This run uses the IHP SG13G2 PDK with a modified .lib file. The gates' delay, capacitance and power values were changed, so the results differ from those of the original IHP SG13G2. The other PDK files (.lef, .gds, wire RC) are unchanged.

`config.mk`:
```
export PLATFORM = ihp-sg13g2
export DESIGN_NAME = fp_normalizer
export DESIGN_NICKNAME = d
export VERILOG_FILES = /design/src/rtl/fp_pkg.sv /design/src/rtl/fp_normalizer.sv
export SDC_FILE = /design/constraint.sdc
export NUM_CORES = 1
export LEC_CHECK = 0
export BUFFER_PORTS_ARGS = -buffer_cell sg13g2_buf_1
export CORE_MARGIN = 22
export CORE_UTILIZATION = 40
export DETAILED_ROUTE_END_ITERATION = 8
export GPL_TIMING_DRIVEN = 0
export LIB_FILES = /design/modified/sg13g2_stdcell_typ_1p20V_25C.lib
export SLEW_MARGIN = 20
export SYNTH_ARGS = -nofsm -noshare
export SYNTH_HDL_FRONTEND = slang
export SYNTH_SLANG_ARGS = --single-unit
```
`constraint.sdc`:
```
create_clock -name clk -period 2.1 [get_ports clk]
set_input_delay 0.525 -clock clk [delete_from_list [all_inputs] [get_ports clk]]
set_output_delay 0.525 -clock clk [all_outputs]
set_load 0.01 [all_outputs]
```
`src/rtl/fp_pkg.sv`:
```
// Shared types and constants for the FP adder normalization stage.
package fp_pkg;

    localparam int unsigned FP_MANT_W = 24;
    localparam int unsigned FP_EXP_W  = 8;
    localparam int unsigned EXP_BIAS  = 127;
    localparam logic [FP_EXP_W-1:0] EXP_MAX = '1;

    typedef enum logic [1:0] {
        IDLE  = 2'd0,
        NORM  = 2'd1,
        ROUND = 2'd2,
        DONE  = 2'd3
    } norm_state_e;

    typedef struct packed {
        logic                  sign;
        logic [FP_EXP_W-1:0]   exp;
        logic [FP_MANT_W-2:0]  frac;
    } fp32_t;

endpackage

```
`src/rtl/fp_normalizer.sv`:
```
// Post-ALU normalizer: iterative left shifter, packs {sign, exp, frac}.
// Optional ties-to-even rounding stage when FPN_ROUND_EN is defined.
module fp_normalizer
    import fp_pkg::*;
#(
    parameter int unsigned MANT_W = FP_MANT_W,
    parameter int unsigned EXP_W  = FP_EXP_W
) (
    input  logic                      clk,
    input  logic                      reset,
    input  logic                      in_valid,
    output logic                      in_ready,
    input  logic                      carry_out_i,
    input  logic [MANT_W-1:0]         aligned_result_i,
    input  logic [EXP_W-1:0]          aligned_exp_i,
    input  logic                      result_sign_i,
    output logic                      out_valid,
    input  logic                      out_ready,
    output logic [EXP_W+MANT_W-1:0]   result_o,
    output logic                      overflow_o,
    output logic                      zero_o
);

    localparam int unsigned RES_W = 1 + EXP_W + MANT_W - 1;
    localparam int unsigned XW    = EXP_W + 1;
    localparam logic [XW-1:0] EXP_ONES = {1'b0, {EXP_W{1'b1}}};
    localparam logic [RES_W-1:0] INF_MAG = {1'b0, {EXP_W{1'b1}}, {(MANT_W-1){1'b0}}};

`ifdef FPN_ROUND_EN
    localparam int unsigned RW = MANT_W + 1;
    localparam norm_state_e AFTER_NORM = ROUND;
`else
    localparam norm_state_e AFTER_NORM = DONE;
`endif

    norm_state_e              state_q, state_d;
    logic [MANT_W-1:0]        mant_q, mant_d;
    logic [XW-1:0]            exp_q, exp_d;
    logic                     sign_q, sign_d;
    logic [RES_W-1:0]         result_d;
    logic                     overflow_d, zero_d;
    logic [XW-1:0]            exp_in;

`ifdef FPN_ROUND_EN
    logic                     guard_q, guard_d;
    logic                     skip_q, skip_d;
    logic [RW-1:0]            rsum;
`endif

    // Exponent 0 (denormal operand) behaves as exponent 1.
    assign exp_in = (aligned_exp_i == '0) ? XW'(1) : {1'b0, aligned_exp_i};

    function automatic logic [RES_W-1:0] pack_word(input logic s,
                                                   input logic [XW-1:0] e,
                                                   input logic [MANT_W-1:0] m);
        logic [EXP_W-1:0] ef;
        ef = m[MANT_W-1] ? e[EXP_W-1:0] : '0;
        return {s, ef, m[MANT_W-2:0]};
    endfunction

    always_comb begin
        state_d    = state_q;
        mant_d     = mant_q;
        exp_d      = exp_q;
        sign_d     = sign_q;
        result_d   = result_o;
        overflow_d = overflow_o;
        zero_d     = zero_o;
`ifdef FPN_ROUND_EN
        guard_d    = guard_q;
        skip_d     = skip_q;
        rsum       = '0;
`endif
        unique case (state_q)
            IDLE: begin
                if (in_valid) begin
                    state_d    = NORM;
                    sign_d     = result_sign_i;
                    overflow_d = 1'b0;
                    zero_d     = 1'b0;
                    if (carry_out_i) begin
                        mant_d = {1'b1, aligned_result_i[MANT_W-1:1]};
                        exp_d  = exp_in + XW'(1);
                    end else begin
                        mant_d = aligned_result_i;
                        exp_d  = exp_in;
                    end
`ifdef FPN_ROUND_EN
                    guard_d = carry_out_i & aligned_result_i[0];
                    skip_d  = 1'b0;
`endif
                end
            end
            NORM: begin
                state_d = AFTER_NORM;
                if (mant_q == '0) begin
                    result_d = '0;
                    zero_d   = 1'b1;
`ifdef FPN_ROUND_EN
                    skip_d   = 1'b1;
`endif
                end else if (exp_q >= EXP_ONES) begin
                    result_d   = INF_MAG | {sign_q, {(RES_W-1){1'b0}}};
                    overflow_d = 1'b1;
`ifdef FPN_ROUND_EN
                    skip_d     = 1'b1;
`endif
                end else if (!mant_q[MANT_W-1] && exp_q > XW'(1)) begin
                    state_d = NORM;
                    mant_d  = {mant_q[MANT_W-2:0], 1'b0};
                    exp_d   = exp_q - XW'(1);
                end else begin
                    // Normal, or denormal floor reached (exp 1 with MSB clear).
                    result_d = pack_word(sign_q, exp_q, mant_q);
                end
            end
            ROUND: begin
                state_d = DONE;
`ifdef FPN_ROUND_EN
                if (!skip_q && guard_q && mant_q[0]) begin
                    rsum = {1'b0, mant_q} + RW'(1);
                    if (rsum[MANT_W]) begin
                        mant_d = rsum[MANT_W:1];
                        exp_d  = exp_q + XW'(1);
                    end else begin
                        mant_d = rsum[MANT_W-1:0];
                    end
                    if (exp_d >= EXP_ONES) begin
                        result_d   = INF_MAG | {sign_q, {(RES_W-1){1'b0}}};
                        overflow_d = 1'b1;
                    end else begin
                        result_d = pack_word(sign_q, exp_d, mant_d);
                    end
                end
`endif
            end
            DONE: begin
                if (out_ready) begin
                    state_d = IDLE;
                end
            end
        endcase
    end

    always_ff @(posedge clk) begin
        if (reset) begin
            state_q    <= IDLE;
            mant_q     <= '0;
            exp_q      <= '0;
            sign_q     <= 1'b0;
            result_o   <= '0;
            overflow_o <= 1'b0;
            zero_o     <= 1'b0;
            in_ready   <= 1'b1;
            out_valid  <= 1'b0;
`ifdef FPN_ROUND_EN
            guard_q    <= 1'b0;
            skip_q     <= 1'b0;
`endif
        end else begin
            state_q    <= state_d;
            mant_q     <= mant_d;
            exp_q      <= exp_d;
            sign_q     <= sign_d;
            result_o   <= result_d;
            overflow_o <= overflow_d;
            zero_o     <= zero_d;
            in_ready   <= (state_d == IDLE);
            out_valid  <= (state_d == DONE);
`ifdef FPN_ROUND_EN
            guard_q    <= guard_d;
            skip_q     <= skip_d;
`endif
        end
    end

endmodule

```
`ihp-sg13g2_excerpts/config.mk`:
```
# From ihp-sg13g2/config.mk (excerpt)
# The design's config.mk overrides what is set with ?=.
export DONT_USE_CELLS += \
sg13g2_lgcp_1 \
sg13g2_sighold \
sg13g2_slgcp_1 \
sg13g2_dfrbp_2
export MIN_ROUTING_LAYER    ?= Metal2
export MAX_ROUTING_LAYER    ?= Metal5
```
`ihp-sg13g2_excerpts/tech.lef`:
```
# From ihp-sg13g2/lef/sg13g2_tech.lef (excerpt)
LAYER Metal1
  TYPE ROUTING ;
  DIRECTION HORIZONTAL ;
  PITCH 0.42 ;
  WIDTH 0.16 ;
END Metal1
LAYER Metal2
  TYPE ROUTING ;
  DIRECTION VERTICAL ;
  PITCH 0.48 ;
  WIDTH 0.20 ;
END Metal2
LAYER Metal3
  TYPE ROUTING ;
  DIRECTION HORIZONTAL ;
  PITCH 0.42 ;
  WIDTH 0.20 ;
END Metal3
LAYER Metal4
  TYPE ROUTING ;
  DIRECTION VERTICAL ;
  PITCH 0.48 ;
  WIDTH 0.20 ;
END Metal4
LAYER Metal5
  TYPE ROUTING ;
  DIRECTION HORIZONTAL ;
  PITCH 0.42 ;
  WIDTH 0.20 ;
END Metal5
# From ihp-sg13g2/lef/sg13g2_stdcell.lef (excerpt)
SITE CoreSite
  CLASS CORE ;
  SIZE 0.48 BY 3.78 ;
END CoreSite
```
`ihp-sg13g2_excerpts/setRC.tcl`:
```
# From ihp-sg13g2/setRC.tcl (excerpt)
# Resistance in kohm and capacitance in pF, per um of wire. Final timing uses extracted values instead.
set_layer_rc -layer Metal2 -resistance 2.53519E-03 -capacitance 1.69121E-04
set_layer_rc -layer Metal3 -resistance 1.54329E-03 -capacitance 1.82832E-04
set_layer_rc -layer Metal4 -resistance 6.31424E-04 -capacitance 1.66454E-04
set_layer_rc -layer Metal5 -resistance 6.84051E-04 -capacitance 8.57431E-05
set_wire_rc -signal -resistance 2.07259E-03 -capacitance 1.73072E-04
set_wire_rc -clock -resistance 2.48603E-03 -capacitance 1.44812E-04
```
`ihp-sg13g2_excerpts/modified/cells.lib`:
```
/* Modified .lib (not the original IHP SG13G2 values) */
/* Excerpt of the modified library that the flow read. It holds, for a selection of cell families,
   the type with the most total area after synthesis (run 1). It also covers part of the worst setup
   path after layout (run 1). Some of that path's arcs have their delay table, with only the index
   points near the path's slews and loads. Of an arc's conditions, only those that set its delay on
   the path are kept. The other tables are samples, cut to their first index points. Other cells,
   attributes and tables are omitted. */
/* /design/modified/sg13g2_stdcell_typ_1p20V_25C.lib (modified) */
library (sg13g2_stdcell_typ_1p20V_25C) {
  delay_model : table_lookup;
  capacitive_load_unit (1,pf);
  leakage_power_unit : "1pW";
  time_unit : "1ns";
  voltage_unit : "1V";
  nom_voltage : 1.2;
  power_lut_template (POWER_7x7ds1) {
    variable_1 : input_transition_time;
    variable_2 : total_output_net_capacitance;
  }
  lu_table_template (TIMING_DELAY_7x7ds1) {
    variable_1 : input_net_transition;
    variable_2 : total_output_net_capacitance;
  }
  power_lut_template (passive_POWER_7x1ds1) {
    variable_1 : input_transition_time;
  }
  cell (sg13g2_a21o_1) {
    area : 12.7008;
    pin (X) {
      direction : "output";
      function : "((A1*A2)+B1)";
      timing () {
        related_pin : "A2";
        timing_sense : positive_unate;
        timing_type : combinational;
        when : "!B1";
        cell_rise (TIMING_DELAY_7x7ds1) {
          index_1 ("0.0186, 0.0966, 0.174, 0.3294");
          index_2 ("0.001, 0.0234");
          values ( \
            "0.0643651, 0.118011", \
            "0.0896124, 0.143581", \
            "0.10805, 0.162851", \
            "0.135865, 0.192163" \
          );
        }
      }
    }
    pin (A1) {
      direction : "input";
      capacitance : 0.00263605;
    }
    pin (A2) {
      direction : "input";
      capacitance : 0.00272312;
    }
    pin (B1) {
      direction : "input";
      capacitance : 0.00255268;
    }
  }
  cell (sg13g2_a21oi_1) {
    area : 9.072;
    cell_leakage_power : 240.402;
    pin (Y) {
      direction : "output";
      function : "!((A1*A2)+B1)";
      internal_power () {
        related_pin : "B1";
        rise_power (POWER_7x7ds1) {
          index_1 ("0.0186, 0.0966");
          index_2 ("0.001, 0.0234");
          values ( \
            "0.00238116, 0.00285625", \
            "0.00231805, 0.00259201" \
          );
        }
      }
    }
    pin (A1) {
      direction : "input";
      capacitance : 0.0029235;
    }
    pin (A2) {
      direction : "input";
      capacitance : 0.00295801;
    }
    pin (B1) {
      direction : "input";
      capacitance : 0.00279194;
    }
  }
  cell (sg13g2_and3_1) {
    area : 12.7008;
    cell_leakage_power : 173.061;
    pin (X) {
      direction : "output";
      function : "(A*B*C)";
      timing () {
        related_pin : "A";
        timing_sense : positive_unate;
        timing_type : combinational;
        cell_rise (TIMING_DELAY_7x7ds1) {
          index_1 ("0.0186, 0.0966, 0.174");
          index_2 ("0.001, 0.0234, 0.039");
          values ( \
            "0.0620313, 0.114201, 0.144535", \
            "0.083973, 0.136494, 0.167028", \
            "0.0999458, 0.153526, 0.184075" \
          );
        }
      }
    }
    pin (A) {
      direction : "input";
      capacitance : 0.00205393;
    }
    pin (B) {
      direction : "input";
      capacitance : 0.00203667;
    }
    pin (C) {
      direction : "input";
      capacitance : 0.00204321;
    }
  }
  cell (sg13g2_buf_1) {
    area : 7.2576;
    cell_leakage_power : 253.729;
    pin (X) {
      direction : "output";
      function : "A";
    }
    pin (A) {
      direction : "input";
      capacitance : 0.00162964;
    }
  }
  cell (sg13g2_buf_4) {
    area : 14.5152;
    pin (X) {
      direction : "output";
      function : "A";
      timing () {
        related_pin : "A";
        timing_sense : positive_unate;
        timing_type : combinational;
        cell_fall (TIMING_DELAY_7x7ds1) {
          index_1 ("0.0186, 0.0966");
          index_2 ("0.001, 0.0936, 0.156");
          values ( \
            "0.0424623, 0.0861193, 0.1102", \
            "0.0678947, 0.112237, 0.136425" \
          );
        }
      }
    }
    pin (A) {
      direction : "input";
      capacitance : 0.00266555;
    }
  }
  cell (sg13g2_dfrbpq_1) {
    area : 48.9888;
    cell_leakage_power : 1000.61;
    pin (Q) {
      direction : "output";
      function : "IQ";
      timing () {
        related_pin : "CLK";
        timing_sense : non_unate;
        timing_type : rising_edge;
        cell_fall (TIMING_DELAY_7x7ds1) {
          index_1 ("0.0186, 0.0966");
          index_2 ("0.001, 0.0234, 0.039");
          values ( \
            "0.114171, 0.154747, 0.180361", \
            "0.142002, 0.182671, 0.208386" \
          );
        }
      }
    }
    pin (CLK) {
      direction : "input";
      capacitance : 0.00202187;
      internal_power () {
        rise_power (passive_POWER_7x1ds1) {
          index_1 ("0.0186, 0.0966");
          values ( \
            "0.0110468, 0.0106605" \
          );
        }
      }
    }
    pin (D) {
      direction : "input";
      capacitance : 0.00103632;
    }
    pin (RESET_B) {
      direction : "input";
      capacitance : 0.00371326;
    }
    ff (IQ,IQN) {
      clear : "RESET_B'";
      clocked_on : "CLK";
      next_state : "D";
    }
  }
  cell (sg13g2_inv_1) {
    area : 5.4432;
    cell_leakage_power : 149.318;
    pin (Y) {
      direction : "output";
      function : "!(A)";
      timing () {
        related_pin : "A";
        timing_sense : negative_unate;
        timing_type : combinational;
        cell_rise (TIMING_DELAY_7x7ds1) {
          index_1 ("0.0186, 0.0966");
          index_2 ("0.001, 0.0234");
          values ( \
            "0.0183026, 0.0755582", \
            "0.0354517, 0.113367" \
          );
        }
      }
    }
    pin (A) {
      direction : "input";
      capacitance : 0.00194987;
    }
  }
  cell (sg13g2_mux2_1) {
    area : 18.144;
    cell_leakage_power : 349.801;
    pin (X) {
      direction : "output";
      function : "(!S*A0)+(S*A1)";
      timing () {
        related_pin : "A0";
        timing_sense : positive_unate;
        timing_type : combinational;
        cell_rise (TIMING_DELAY_7x7ds1) {
          index_1 ("0.0186, 0.0966");
          index_2 ("0.001, 0.0234, 0.039");
          values ( \
            "0.0521009, 0.0986729, 0.127947", \
            "0.0755211, 0.122313, 0.15165" \
          );
        }
      }
    }
    pin (A0) {
      direction : "input";
      capacitance : 0.00266933;
    }
    pin (A1) {
      direction : "input";
      capacitance : 0.00276923;
    }
    pin (S) {
      direction : "input";
      capacitance : 0.0048483;
    }
  }
  cell (sg13g2_nand2_1) {
    area : 7.2576;
    cell_leakage_power : 101.557;
    pin (Y) {
      direction : "output";
      function : "!(A*B)";
    }
    pin (A) {
      direction : "input";
      capacitance : 0.00199129;
    }
    pin (B) {
      direction : "input";
      capacitance : 0.0020549;
    }
  }
  cell (sg13g2_nand4_1) {
    area : 10.8864;
    pin (Y) {
      direction : "output";
      function : "!(A*B*C*D)";
      timing () {
        related_pin : "C";
        timing_sense : negative_unate;
        timing_type : combinational;
        cell_fall (TIMING_DELAY_7x7ds1) {
          index_1 ("0.174, 0.3294");
          index_2 ("0.001, 0.0234");
          values ( \
            "0.111714, 0.284985", \
            "0.135806, 0.327592" \
          );
        }
      }
    }
    pin (A) {
      direction : "input";
      capacitance : 0.00198101;
    }
    pin (B) {
      direction : "input";
      capacitance : 0.00207713;
    }
    pin (C) {
      direction : "input";
      capacitance : 0.00209006;
    }
    pin (D) {
      direction : "input";
      capacitance : 0.00206954;
    }
  }
  cell (sg13g2_nor3_2) {
    area : 16.3296;
    pin (Y) {
      direction : "output";
      function : "!(A+B+C)";
      timing () {
        related_pin : "C";
        timing_sense : negative_unate;
        timing_type : combinational;
        cell_rise (TIMING_DELAY_7x7ds1) {
          index_1 ("0.0186, 0.0966");
          index_2 ("0.001, 0.0468, 0.078");
          values ( \
            "0.0398162, 0.218032, 0.336053", \
            "0.0597936, 0.243242, 0.361879" \
          );
        }
      }
    }
    pin (A) {
      direction : "input";
      capacitance : 0.00547171;
    }
    pin (B) {
      direction : "input";
      capacitance : 0.00546421;
    }
    pin (C) {
      direction : "input";
      capacitance : 0.00529326;
    }
  }
  cell (sg13g2_nor4_1) {
    area : 10.8864;
    cell_leakage_power : 158.621;
    pin (Y) {
      direction : "output";
      function : "!(A+B+C+D)";
      timing () {
        related_pin : "A";
        timing_sense : negative_unate;
        timing_type : combinational;
        cell_rise (TIMING_DELAY_7x7ds1) {
          index_1 ("0.0186, 0.0966");
          index_2 ("0.001, 0.0234");
          values ( \
            "0.0996482, 0.329038", \
            "0.121398, 0.351459" \
          );
        }
      }
    }
    pin (A) {
      direction : "input";
      capacitance : 0.00283741;
    }
    pin (B) {
      direction : "input";
      capacitance : 0.00285285;
    }
    pin (C) {
      direction : "input";
      capacitance : 0.00282371;
    }
    pin (D) {
      direction : "input";
      capacitance : 0.00269096;
    }
  }
  cell (sg13g2_o21ai_1) {
    area : 9.072;
    cell_leakage_power : 165.898;
    pin (Y) {
      direction : "output";
      function : "!((A1+A2)*B1)";
      timing () {
        related_pin : "A1";
        timing_sense : negative_unate;
        timing_type : combinational;
        cell_fall (TIMING_DELAY_7x7ds1) {
          index_1 ("0.0186, 0.0966");
          index_2 ("0.001, 0.0234");
          values ( \
            "0.0495867, 0.151281", \
            "0.0783371, 0.188914" \
          );
        }
      }
      internal_power () {
        related_pin : "B1";
        rise_power (POWER_7x7ds1) {
          index_1 ("0.0186, 0.0966, 0.174");
          index_2 ("0.001, 0.0234");
          values ( \
            "0.00188149, 0.00245205", \
            "0.0017111, 0.00218983", \
            "0.00187584, 0.00202912" \
          );
        }
      }
    }
    pin (A1) {
      direction : "input";
      capacitance : 0.00256238;
    }
    pin (A2) {
      direction : "input";
      capacitance : 0.00253886;
    }
    pin (B1) {
      direction : "input";
      capacitance : 0.00243932;
    }
  }
  cell (sg13g2_or2_1) {
    area : 9.072;
    cell_leakage_power : 249.322;
    pin (X) {
      direction : "output";
      function : "(A+B)";
      timing () {
        related_pin : "A";
        timing_sense : positive_unate;
        timing_type : combinational;
        cell_rise (TIMING_DELAY_7x7ds1) {
          index_1 ("0.0186, 0.0966, 0.174");
          index_2 ("0.001, 0.0234, 0.039");
          values ( \
            "0.0360747, 0.0782982, 0.106095", \
            "0.0598595, 0.102418, 0.130249", \
            "0.0751981, 0.118313, 0.146118" \
          );
        }
      }
    }
    pin (A) {
      direction : "input";
      capacitance : 0.00175281;
    }
    pin (B) {
      direction : "input";
      capacitance : 0.00163096;
    }
  }
  cell (sg13g2_tiehi) {
    area : 7.2576;
    cell_leakage_power : 66.1954;
    pin (L_HI) {
      direction : "output";
      function : "1";
    }
  }
  cell (sg13g2_xor2_1) {
    area : 14.5152;
    cell_leakage_power : 419.535;
    pin (X) {
      direction : "output";
      function : "(A^B)";
      timing () {
        related_pin : "A";
        timing_sense : non_unate;
        timing_type : combinational;
        cell_rise (TIMING_DELAY_7x7ds1) {
          index_1 ("0.0186, 0.0966, 0.174");
          index_2 ("0.001, 0.0234, 0.039");
          values ( \
            "0.0434574, 0.141094, 0.207964", \
            "0.0646313, 0.165588, 0.232676", \
            "0.077589, 0.186206, 0.253856" \
          );
        }
      }
    }
    pin (A) {
      direction : "input";
      capacitance : 0.00568782;
    }
    pin (B) {
      direction : "input";
      capacitance : 0.00508425;
    }
  }
}
```
(results with the modified .lib)
# ---- Yosys cells after proc, flatten, opt, wreduce, memory -nomap -nowiden
# Cells that the tools add are included.
dict set report word_totals {
  regBits 72
  in_bits 38
  out_inout_bits 36
  wordCells 65
}
dict set report classes {
  n_addsub 2
  magnitude_cmp 2
  eq_ne 11
  n_mux 29
  n_reduce_logical 12
}
# cell n
set op_table {}
lappend op_table {{24-bit two-way mux} 5}
lappend op_table {{32-bit two-way mux} 3}
lappend op_table {{24-bit one-hot mux with 2 select lines} 1}
lappend op_table {{9-bit two-way mux} 5}
lappend op_table {{24-bit zero test} 1}
lappend op_table {{9-bit one-hot mux with 2 select lines} 1}
lappend op_table {{8-bit two-way mux} 2}
lappend op_table {{2-bit inequality test, second input constant} 6}
lappend op_table {{2-bit two-way mux} 5}
lappend op_table {{8-bit by 1-bit adder with 9-bit output, second input constant} 1}
lappend op_table {{9-bit by 8-bit >= comparator with 1-bit output, second input constant} 1}
lappend op_table {{9-bit by 1-bit greater-than comparator with 1-bit output, second input constant} 1}
lappend op_table {{9-bit by 1-bit subtractor with 9-bit output, second input constant} 1}
lappend op_table {{8-bit zero test} 1}
lappend op_table {{2-bit one-hot mux with 4 select lines} 1}
lappend op_table {{2-bit == test, second input constant} 3}
lappend op_table {{5-bit AND reduction} 1}
lappend op_table {{2-bit zero test} 2}
lappend op_table {{1-bit two-way mux} 4}
lappend op_table {{1-bit one-hot mux with 2 select lines} 2}
lappend op_table {{2-bit AND reduction} 2}
lappend op_table {{4-bit AND reduction} 1}
lappend op_table {{3-bit inequality test, second input constant} 1}
lappend op_table {{3-bit AND reduction} 1}
lappend op_table {{other kinds (4)} 4}

# ---- Logic depth before layout (Yosys ltp)
# Gate-level depths: netlist (run 1).
dict set report logic_depth {
  word_depth 7
  mapped_depth 10
  ltp_nobuf 6
}

# ---- Worst setup path before layout (run 1)
# Ideal clock, no wire load.
dict set report synth_timing {
  kind {input port to flip-flop}
  startpoint {input port carry_out_i}
  endpoint {register exp_q[4]}
  setup_time_ps 89
  t_arrival_ps 1161
  t_required_ps 2011
  setup_slack_ps 850
  stages 9
  n_path_buf 3
  path_cell_list {buf_1 > and3_1 > buf_1 > and3_1 > buf_1 > o21ai_1 > a21o_1 > o21ai_1 > a21oi_1}
}
dict set report synth_via {
  elab_chain_cells 3
}
# element line_no
set synth_rtl {}
lappend synth_rtl {{start: declaration} fp_normalizer.sv:13} ;# input logic carry_out_i,
lappend synth_rtl {{9-bit two-way mux} fp_normalizer.sv:81} ;# if (carry_out_i) begin
lappend synth_rtl {{9-bit two-way mux} fp_normalizer.sv:76} ;# if (in_valid) begin
lappend synth_rtl {{9-bit one-hot mux with 2 select lines} fp_normalizer.sv:74} ;# unique case (state_q)
lappend synth_rtl {{end signal: assignment} fp_normalizer.sv:163} ;# exp_q <= exp_d;
lappend synth_rtl {{end: declaration} fp_normalizer.sv:38} ;# logic [XW-1:0] exp_q, exp_d;
# No other way between the ends. The select of a mux whose other input is x is not followed.
# A chain may end at the register's enable or synchronous reset.

# ---- Final worst setup path (run 1)
dict set report layout_timing {
  startpoint {register mant_q[0]}
  endpoint {register result_o[17]}
}
dict set report layout_via {
  elab_chain_cells 3
  elab_cells_between_ends 4
  cone_classes {eq/ne (1); mux (1); reduce/logical (2)}
}
# element line_no
set layout_rtl {}
lappend layout_rtl {{start: declaration} fp_normalizer.sv:37} ;# logic [MANT_W-1:0] mant_q, mant_d;
lappend layout_rtl {{start signal: assignment} fp_normalizer.sv:162} ;# mant_q <= mant_d;
lappend layout_rtl {{24-bit zero test (*)} fp_normalizer.sv:96} ;# if (mant_q == '0) begin
lappend layout_rtl {{3-bit inequality test (no source line)} -}
lappend layout_rtl {{2-bit AND reduction (no source line)} -}
lappend layout_rtl {{end signal: assignment} fp_normalizer.sv:165} ;# result_o <= result_d;
lappend layout_rtl {{end: declaration} fp_normalizer.sv:19} ;# output logic [EXP_W+MANT_W-1:0] result_o,
# Every way passes the cells marked *; elsewhere a longest branch is shown, timed or not.

# ---- Cells and area after synthesis (run 1), for the excerpt's cell types
# cell_type n total_area_um2
set synth_cell_usage {}
lappend synth_cell_usage {dfrbpq_1 71 3478.2}
lappend synth_cell_usage {a21oi_1 72 653.2}
lappend synth_cell_usage {o21ai_1 72 653.2}
lappend synth_cell_usage {a21o_1 28 355.6}
lappend synth_cell_usage {nand2_1 49 355.6}
lappend synth_cell_usage {and3_1 26 330.2}
lappend synth_cell_usage {buf_1 37 268.5}
lappend synth_cell_usage {nor4_1 14 152.4}
lappend synth_cell_usage {nand4_1 7 76.2}
lappend synth_cell_usage {buf_4 4 58.1}
lappend synth_cell_usage {xor2_1 4 58.1}
lappend synth_cell_usage {inv_1 10 54.4}
lappend synth_cell_usage {or2_1 3 27.2}
lappend synth_cell_usage {mux2_1 1 18.1}
lappend synth_cell_usage {nor3_2 1 16.3}
lappend synth_cell_usage {tiehi 1 7.3}
lappend synth_cell_usage {{other types (15)} 94 908.8}
lappend synth_cell_usage {total 494 7471.5}

# ---- Worst setup path after layout (run 1), arc by arc
# Extracted parasitics: loads include the wires, and delays are computed at the effective capacitance, not at the whole load.
dict set report layout_path_start {
  kind {flip-flop to flip-flop}
  launch_clock_arrival_ns 0.1879
}
# cell_type arc edges input_wire_delay_ns input_slew_ns fanout load_pF cell_delay_ns
set layout_arcs {}
lappend layout_arcs {dfrbpq_1 {CLK to Q} {rise to fall} 0.0000 0.0175 4 0.0162 0.1412}
lappend layout_arcs {nor4_1 {A to Y} {fall to rise} 0.0002 0.0427 1 0.0150 0.2501}
lappend layout_arcs {nand4_1 {C to Y} {rise to fall} 0.0004 0.2573 2 0.0100 0.1984}
lappend layout_arcs {nor2_2 {A to Y} {fall to rise} 0.0002 0.1436 3 0.0146 0.1024}
lappend layout_arcs {o21ai_1 {A1 to Y} {rise to fall} 0.0001 0.0743 1 0.0039 0.0839}
lappend layout_arcs {buf_4 {A to X} {fall to fall} 0.0000 0.0630 8 0.0486 0.0788}
lappend layout_arcs {nor3_2 {C to Y} {fall to rise} 0.0010 0.0350 5 0.0449 0.2155}
lappend layout_arcs {buf_8 {A to X} {rise to rise} 0.0004 0.2631 3 0.0183 0.0992}
lappend layout_arcs {buf_1 {A to X} {rise to rise} 0.0003 0.0232 8 0.0354 0.1022}
lappend layout_arcs {a21o_1 {A2 to X} {rise to rise} 0.0008 0.1018 1 0.0038 0.0976}
dict set report layout_capture {
  t_arrival_ns 1.5608
  t_required_ns 2.2041
  setup_slack_ns 0.6434
}

(results with the modified .lib)
==> results of run 1 <==
-- power groups by stage --
stage,clock [mW],sequential [mW],combinational [mW]
final,1.04,2.41,1.63
after global routing,1.11,2.44,1.79
after CTS,1.06,2.41,1.61
after detailed placement,0,2.42,1.60
after global placement,0,2.41,1.48
after floorplan,0,2.38,1.05
-- how the worst max path moves through the flow --
stage | to | startpoint
after floorplan | exp_q[4] | carry_out_i
after global placement | exp_q[4] | carry_out_i
after detailed placement | result_o[17] | mant_q[0]
after CTS | result_o[17] | mant_q[0]
after global routing | result_o[17] | mant_q[0]
final | result_o[17] | mant_q[0]
-- cell families after synthesis --
logic type      count (synthesis)  synth area share (%)
simple gates                  176                  22.0
compound gates                179                  23.4
xor+xnor                        6                  1.17
buf+inv                        60                  6.58
flops                          71                  46.6
mux                             1                 0.243
other cells                     1                0.0971
-- sequential cells by signal, indices dropped and copies added (netlist names) --
register and flops:
result_o 32, mant_q 24, exp_q 9, in_ready 1
out_valid 1, overflow_o 1, sign_q 1, state_q 1
zero_o 1
-- through the flow --
| step | cells | utilization [%] | hold slack (ns) | power [mW] | setup WS (ns) |
|---|---|---|---|---|---|
| 4_1_cts | 697 | 51.0 | 0.221 | 5.08 | 0.627 |
| 6_report | 697 | 51.0 | 0.219 | 5.07 | 0.643 |
| 3_5_place_dp | 671 | 48.6 | 0.208 | 4.02 | 0.627 |
| 3_3_place_gp | 633 | 47.0 | 0.214 | 3.89 | 0.703 |
| 5_1_grt | 697 | 51.0 | 0.232 | 5.34 | 0.529 |
| 2_1_floorplan | 564 | - | 0.205 | 3.44 | 0.850 |
-- critical path: cells and delay by family (launching register included) --
kind                   cells  cell delay, ns
AND/OR/NAND/NOR            4            0.77
buffers and inverters      3            0.28
flip-flops                 1            0.14
AO/OA/AOI/OAI              2            0.18
-- final cells by class --
cell class / count / area, sq um / share of cell area (%)
flip-flops and latches: 71 / 3480 / 37.8
inverters: 10 / 54.4 / 0.592
clock inverters: 9 / 49.0 / 0.533
tie cells: 71 / 515 / 5.60
multi-input cells: 362 / 3490 / 38.0
repair buffers: 107 / 777 / 8.44
plain buffers: 50 / 437 / 4.75
clock buffers: 17 / 392 / 4.26
-- cells in the final DEF, fill, tap and decap left out, types with 2 or more instances in the layout --
cell type,Yosys,final
nand4_1,7,7
dfrbpq_1,71,71
buf_8,2,18
a22oi_1,5,5
buf_2,7,7
nor2_1,10,10
a21oi_1,72,72
and3_1,26,26
o21ai_1,72,72
xor2_1,4,4
nand3_1,27,27
xnor2_1,2,2
nor4_1,14,14
a21oi_2,2,2
a21o_1,28,28
or2_1,3,3
buf_1,37,144
nor3_1,5,5
and2_1,27,27
tiehi,1,71
inv_1,10,19
buf_4,4,5
nand2_1,49,49
nand2b_1,2,2
-- metal layers --
| metal | up-vias | GRT usage (%) | share of wire [%] |
|---|---|---|---|
| Metal5 | - | 0.0106 | 0.24 |
| Metal4 | 8 | 0.328 | 5.0 |
| Metal3 | 165 | 11.6 | 45 |
| Metal2 | 1912 | 19.0 | 50 |
| Metal1 | 2130 | - | - |
==> impl_metrics.env, run 1 <==
export IMPL_status="complete, but fails checks"
export IMPL_violations="fanout limit"
export IMPL_power_switching_share_pct=27.3
export IMPL_gp_congestion=0.508
export IMPL_overflow=0
export IMPL_die_area_sq_um=32600
export IMPL_max_freq_ghz=0.687
export IMPL_first_pass_iters=5
export IMPL_die_w_um=181
export IMPL_root_buffer="buf_4"
export IMPL_whs_endpoint="result_o[31]"
export IMPL_synth_seq_area_share_pct=46.6
export IMPL_synth_area_per_cell_sq_um=15.1
export IMPL_ys_top_cells_by_count="a21oi_1, o21ai_1, dfrbpq_1"
export IMPL_post_drt_wl_per_cell_um=26.1
export IMPL_synthDistinctLibCells=31
export IMPL_ys_seq_elements=71
export IMPL_nFillCells=1100
export IMPL_period_share_pct=69.4
export IMPL_ant_nets=0
export IMPL_path_cells="nor4_1, nand4_1, nor2_2, o21ai_1, buf_4, nor3_2, buf_8, buf_1, a21o_1"
export IMPL_die_h_um=181
export IMPL_vdd_drop_max_mv=7.06
export IMPL_clk_pin_slew_ns=0.02
export IMPL_floorplan_initialDensity_pct=41.4
export IMPL_maxSlewViolCount=0
export IMPL_power_frac_seq_pct=47.5
export IMPL_ctsHoldBuffers=0
export IMPL_wl_metal4_um=916
export IMPL_holdPathStages=2
export IMPL_rsz0062_at_grt="false"
export IMPL_metal2_length_mm=9.12
export IMPL_synth_area_sq_um=7470
export IMPL_ctsResizeCount=0
export IMPL_cts_setup_buffers=0
export IMPL_via_count=4215
export IMPL_r2r_setup_slack_ns=0.64
export IMPL_yosysWarnings=1
export IMPL_dp_hpwl_mm=14.7
export IMPL_cp_max_fo=8
export IMPL_synthFlopType="dfrbpq_1"
export IMPL_setup_viol=0
export IMPL_worst_r2r_endpoint="result_o[17]"
export IMPL_metal3_wirelength_mm=8.10
export IMPL_drv_fanout=1
export IMPL_area_growth_pct=23.1
export IMPL_fin_area_sq_um=9200
export IMPL_start_kind="flip-flop"
export IMPL_critical_path_max_stage_delay_ns=0.25
export IMPL_grt_pass1_vias=4188
export IMPL_p_int_mw=3.69
export IMPL_drive_gt1_share_pct=4.88
export IMPL_cts_buffers=17
export IMPL_fin_crit_ns=1.46
export IMPL_crit_path_end_kind="flip-flop"
export IMPL_nWellTaps=0
export IMPL_hold_viol=0
export IMPL_diodes=0
export IMPL_hp_class="reg -> reg"
export IMPL_synth_top_cell_by_area="dfrbpq_1"
export IMPL_p_sw_mw=1.38
export IMPL_power_density_nw_per_um2=552
export IMPL_leakage_nw=748
export IMPL_grt_use_total_pct=7.52
export IMPL_crit_type="reg -> reg"
export IMPL_ctsHtreeMaxLevel=4
export IMPL_setup_tns_ns=0
export IMPL_postPlaceCellArea_sq_um=8760
export IMPL_slew_limit_headroom_pct=89.1
export IMPL_clock_latency_ns=0.19
export IMPL_tritoncts="built"
export IMPL_io_buffers=69
export IMPL_clock_sinks=71
export IMPL_synth_area_leaders="dfrbpq_1, a21oi_1, o21ai_1, nand2_1, a21o_1"
export IMPL_yosysTopAreaCellShare_pct=46.6
export IMPL_core_area_sq_um=18000
export IMPL_drc=0
export IMPL_grt_max_degree=17
export IMPL_nNetsFinal=728
export IMPL_synthCells=494
export IMPL_critPathSlowestCell="nor4_1"
export IMPL_regToRegStartpoint="mant_q[0]"
export IMPL_rows=35
export IMPL_drtIter0Drc=332
export IMPL_pin_count=74
export IMPL_crit_arrival_ns=1.56
export IMPL_grt_pass1_wl_mm=28.1
export IMPL_worst_pin_slew_ns=0.273
export IMPL_p_comb_share_pct=32.0
export IMPL_cts_buffer_depth=2
export IMPL_antenna_found_initial=0
export IMPL_viasPerCell=6.05
export IMPL_drt_wl_total_mm=18.2
export IMPL_worstHoldStart="result_o[31]"
export IMPL_maxCapViolCount=0
export IMPL_clkPwrFrac_pct=20.4
export IMPL_rr_worst_depth=9
export IMPL_skew_ns=0.00259
export IMPL_cp_required_ns=2.20
(Power assumes the default switching activity.)
==> run 2, diff against run 1 <==
- clock period: 2.1 -> 1.35 ns (I/O delays scaled with it)
(results with the modified .lib)
==> impl_metrics.env, run 2 (synthesis results as in run 1) <==
export IMPL_status="complete, but fails checks"
export IMPL_violations="fanout limit"
export IMPL_largest_reg_flops=32
export IMPL_layout_cells_non_filler=701
export IMPL_skew_ns=0.00283
export IMPL_floorplan_initialDensity_pct=41.4
export IMPL_cp_required_ns=1.45
export IMPL_overflow=0
export IMPL_post_drt_wl_per_cell_um=26.0
export IMPL_area_growth_pct=23.7
export IMPL_top_regs="result_o x32, mant_q x24, exp_q x9"
export IMPL_hold_viol=0
export IMPL_die_h_um=181
export IMPL_diodes=0
export IMPL_core_area_sq_um=18000
export IMPL_crit_path_end_kind="flip-flop"
export IMPL_crit_type="reg -> reg"
export IMPL_grt_pass1_vias=4194
export IMPL_nNetsFinal=732
export IMPL_cts_buffer_depth=2
export IMPL_clk_pin_slew_ns=0.02
export IMPL_drv_fanout=1
export IMPL_multi_input_area_sq_um=3510
export IMPL_nWellTaps=0
export IMPL_slew_limit_headroom_pct=89.6
export IMPL_drive_gt1_share_pct=5.28
export IMPL_via_count=4234
export IMPL_seq_area_sq_um=3480
export IMPL_worst_r2r_endpoint="result_o[6]"
export IMPL_regMostFlops="result_o"
export IMPL_clock_sinks=71
export IMPL_rr_worst_depth=11
export IMPL_first_pass_iters=5
export IMPL_pin_count=74
export IMPL_worst_pin_slew_ns=0.260
export IMPL_dp_hpwl_mm=14.7
export IMPL_hp_class="reg -> reg"
export IMPL_viasPerCell=6.04
export IMPL_rows=35
export IMPL_layout_commonest_cell="buf_1"
export IMPL_nFillCells=1100
export IMPL_tritoncts="built"
export IMPL_critPathSlowestCell="nor4_2"
export IMPL_clock_latency_ns=0.19
export IMPL_fin_crit_ns=1.24
export IMPL_ctsHtreeMaxLevel=4
export IMPL_layout_common_cells="buf_1, o21ai_1, a21oi_1"
export IMPL_drt_wl_total_mm=18.2
export IMPL_antenna_found_initial=0
export IMPL_setup_viol=0
export IMPL_critical_path_max_stage_delay_ns=0.19
export IMPL_die_area_sq_um=32600
export IMPL_grt_max_degree=17
export IMPL_grt_pass1_wl_mm=28.2
export IMPL_worstSetupEndpoint="result_o[6]"
export IMPL_cpMostUsedCell="buf_1"
export IMPL_io_buffers=69
export IMPL_cts_buffers=17
export IMPL_finish_utilization_pct=51.2
export IMPL_die_w_um=181
export IMPL_period_share_pct=91.6
export IMPL_vdd_drop_max_mv=10.9
export IMPL_grt_use_total_pct=7.55
export IMPL_ctsHoldBuffers=0
export IMPL_drc=0
export IMPL_power_density_nw_per_um2=859
export IMPL_maxCapViolCount=0
export IMPL_crit_arrival_ns=1.34
export IMPL_cp_max_fo=8
export IMPL_max_freq_ghz=0.809
export IMPL_placed_cells=671
export IMPL_gp_congestion=0.508
export IMPL_crit_start="mant_q[0]"
export IMPL_root_buffer="buf_4"
export IMPL_r2r_setup_slack_ns=0.11
export IMPL_drtIter0Drc=295
export IMPL_maxSlewViolCount=0
export IMPL_ant_nets=0
export IMPL_regToRegStartpoint="mant_q[0]"
export IMPL_leakage_nw=746
export IMPL_holdPathStages=2
export IMPL_start_kind="flip-flop"
export IMPL_path_cells="nor4_2, nand4_1, buf_1, nor2_2, o21ai_1, buf_4, nor3_2, buf_2, buf_8, buf_1, a21o_1"
==> run 2: per-stage QoR <==
step | cell area (sq um) | power [mW] | hold WS (ns) | setup TNS [ns] | worst slack, ns
6_report | 9240 | 7.94 | 0.219 | 0 | 0.114
5_1_grt | 9240 | 8.36 | 0.232 | -0.00577 | -0.00250
4_1_cts | 9230 | 7.93 | 0.221 | 0 | 0.0993
3_5_place_dp | 8760 | 6.25 | 0.208 | -1.70 | -0.123
3_3_place_gp | 8480 | 6.05 | 0.214 | -0.00298 | -0.00235
2_1_floorplan | 7980 | 5.34 | 0.205 | 0 | 0.287
==> run 2: final cells by class <==
class / count / share of cell area [%]
plain buffers: 50 / 4.73
clock buffers: 17 / 4.24
clock inverters: 9 / 0.530
inverters: 10 / 0.589
multi-input cells: 362 / 37.9
flip-flops and latches: 71 / 37.6
tie cells: 71 / 5.58
repair buffers: 111 / 8.76
==> run 2: worst min-delay path by stage <==
stage	startpoint	to	slack, ns
after floorplan	sign_q	result_o[31]	0.20
after global placement	result_o[31]	result_o[31]	0.21
after detailed placement	result_o[31]	result_o[31]	0.21
after CTS	result_o[31]	result_o[31]	0.22
after global routing	result_o[31]	result_o[31]	0.23
final	result_o[31]	result_o[31]	0.22
==> run 2: worst max-delay path: cells and delay by family (launching register included) <==
family / cells / cell delay (ns)
flops: 1 / 0.15
compound gates: 2 / 0.18
buf+inv: 5 / 0.36
simple gates: 4 / 0.45
==> run 2: power breakdown <==
part,switching [mW],internal [mW]
sequential,0.232,3.52
clock,0.482,1.13
combinational,1.45,1.12
==> run 2: timing repair <==
item,in CTS,in global routing
endpoints found under the setup margin,16,16
setup buffers,3,1
gates resized for setup,1,0
pin swaps,1,1
gates cloned,0,0
==> run 2: metal layers <==
layer | wire [um] | share of wire (%) | up-vias | global-route usage (%)
Metal5 | 20 | 0.11 | - | 0.0106
Metal1 | - | - | 2139 | -
Metal3 | 8110 | 45 | 183 | 11.7
Metal4 | 1150 | 6.3 | 2 | 0.328
Metal2 | 8930 | 49 | 1910 | 19.1
==> run 3, diff against run 2 <==
- CORE_MARGIN: 22 -> not set
- TNS_END_PERCENT: not set -> 100
(results with the modified .lib)
==> impl_metrics.env, run 3 (synthesis results as in run 1) <==
export IMPL_grt_max_degree=17
export IMPL_r2r_setup_slack_ns=0.12
export IMPL_io_buffers=69
export IMPL_gp_congestion=0.487
export IMPL_fin_ws_ns=0.115
export IMPL_tritoncts="built"
export IMPL_layout_commonest_cell="buf_1"
export IMPL_drv_fanout=1
export IMPL_post_drt_wl_per_cell_um=25.7
export IMPL_maxCapViolCount=0
export IMPL_wl_metal4_um=852
export IMPL_top_regs="result_o x32, mant_q x24, exp_q x9"
export IMPL_rr_worst_depth=10
export IMPL_holdPathStages=2
export IMPL_worst_r2r_endpoint="exp_q[4]"
export IMPL_whs_endpoint="result_o[31]"
export IMPL_cp_required_ns=1.44
export IMPL_layout_cells_non_filler=700
export IMPL_setup_tns_ns=0
export IMPL_clock_latency_ns=0.19
export IMPL_hp_class="reg -> reg"
export IMPL_grt_busiest_layer="Metal2"
export IMPL_postPlaceCellArea_sq_um=8760
export IMPL_drive_gt1_share_pct=5.14
export IMPL_fin_area_sq_um=9230
export IMPL_slew_limit_headroom_pct=87.2
export IMPL_grt_pass1_wl_mm=28.2
export IMPL_start_kind="flip-flop"
export IMPL_area_growth_pct=23.6
export IMPL_metal2_length_mm=8.97
export IMPL_grt_pass1_vias=4166
export IMPL_die_w_um=172
export IMPL_fin_crit_ns=1.23
export IMPL_drt_wl_total_mm=18.0
export IMPL_viasPerCell=6.02
export IMPL_power_density_nw_per_um2=865
export IMPL_grt_use_total_pct=8.48
export IMPL_max_freq_ghz=0.810
export IMPL_die_h_um=172
export IMPL_power_mw=7.98
export IMPL_place_ws_ns=-0.136
export IMPL_ctsHtreeMaxLevel=4
export IMPL_pin_count=74
export IMPL_metal3_usage_pct=13.1
export IMPL_root_buffer="buf_4"
export IMPL_clock_sinks=71
export IMPL_nNetsFinal=731
export IMPL_period_share_pct=91.4
export IMPL_crit_path_end_kind="flip-flop"
export IMPL_hold_viol=0
export IMPL_critPathSlowestCell="nor4_1"
export IMPL_die_area_sq_um=29500
export IMPL_violations="fanout limit"
export IMPL_nWellTaps=0
export IMPL_path_cells="nor4_1, nand4_1, buf_1, or2_1, buf_1, a21oi_2, buf_2, buf_1, o21ai_1, a21oi_1"
export IMPL_crit_arrival_ns=1.33
export IMPL_first_pass_iters=4
export IMPL_cts_buffer_depth=2
export IMPL_use_metal4_pct=0.123
export IMPL_finish_utilization_pct=51.2
export IMPL_core_area_sq_um=18000
export IMPL_diodes=0
export IMPL_critical_path_max_stage_delay_ns=0.16
export IMPL_antenna_found_initial=0
export IMPL_worst_pin_slew_ns=0.321
export IMPL_largest_reg_flops=32
export IMPL_via_count=4214
export IMPL_worstHoldStart="result_o[31]"
export IMPL_floorplan_initialDensity_pct=41.4
export IMPL_drc=0
export IMPL_whs_ns=0.218
export IMPL_regMostFlops="result_o"
export IMPL_drtIter0Drc=402
export IMPL_cts_buffers=17
export IMPL_leakage_nw=749
export IMPL_grtUsagemetal2_pct=21.7
export IMPL_rsz0062_at_grt="false"
export IMPL_clk_pin_slew_ns=0.02
export IMPL_metal3_wirelength_mm=8.15
export IMPL_maxSlewViolCount=0
export IMPL_placed_cells=671
export IMPL_setup_viol=0
export IMPL_skew_ns=0.00474
export IMPL_vdd_drop_max_mv=15.2
export IMPL_status="complete, but fails checks"
export IMPL_dp_hpwl_mm=14.2
export IMPL_ctsHoldBuffers=0
export IMPL_regToRegStartpoint="mant_q[11]"
export IMPL_layout_common_cells="buf_1, o21ai_1, a21oi_1"
export IMPL_crit_type="reg -> reg"
export IMPL_overflow=0
export IMPL_rows=35
export IMPL_ant_nets=0
export IMPL_cpMostUsedCell="buf_1"
export IMPL_cp_max_fo=8
==> run 3: metal layers <==
layer	part of all wire (%)	vias up
Metal5	0	-
Metal4	4.7	0
Metal3	45	161
Metal2	50	1913
Metal1	-	2140
==> run 3: report_power, final <==
| part | internal (mW) | switching, mW | total, mW |
|---|---|---|---|
| combinational | 1.11 | 1.48 | 2.59 |
| sequential | 3.52 | 0.226 | 3.75 |
| clock | 1.13 | 0.510 | 1.64 |
| total | 5.77 | 2.21 | 7.98 |
==> run 3: final cells by class <==
type | count | area, sq um
sequential | 71 | 3480
tie | 71 | 515
timing repair buffer | 110 | 800
buffer | 50 | 437
fill | 1098 | 8800
clock buffer | 17 | 392
inverter | 10 | 54.4
multi-input combinational | 362 | 3510
clock inverter | 9 | 49.0
==> run 3: worst max-delay path by stage <==
| stage | startpoint | end | depth (start not counted) | slack [ns] |
|---|---|---|---|---|
| final | mant_q[11] | exp_q[4] | 10 | 0.12 |
| after global routing | mant_q[11] | result_o[16] | 11 | 0.002 |
| after CTS | mant_q[0] | result_o[21] | 10 | 0.07 |
| after detailed placement | mant_q[0] | result_o[21] | 9 | -0.14 |
| after global placement | mant_q[0] | result_o[17] | 8 | 0.006 |
| after floorplan | carry_out_i | exp_q[4] | 9 | 0.29 |
==> run 3: repair_timing <==
action,CTS,global route
gates resized for setup,1,0
endpoints found under the setup margin,16,16
setup buffers,2,1
pin swaps,1,1
==> run 3: worst max-delay path, delay by kind of cell, from the launching register on <==
kind	cells	cell delay [ns]
AO/OA/AOI/OAI	3	0.29
buffers and inverters	4	0.36
flip-flops	1	0.15
AND/OR/NAND/NOR	3	0.34
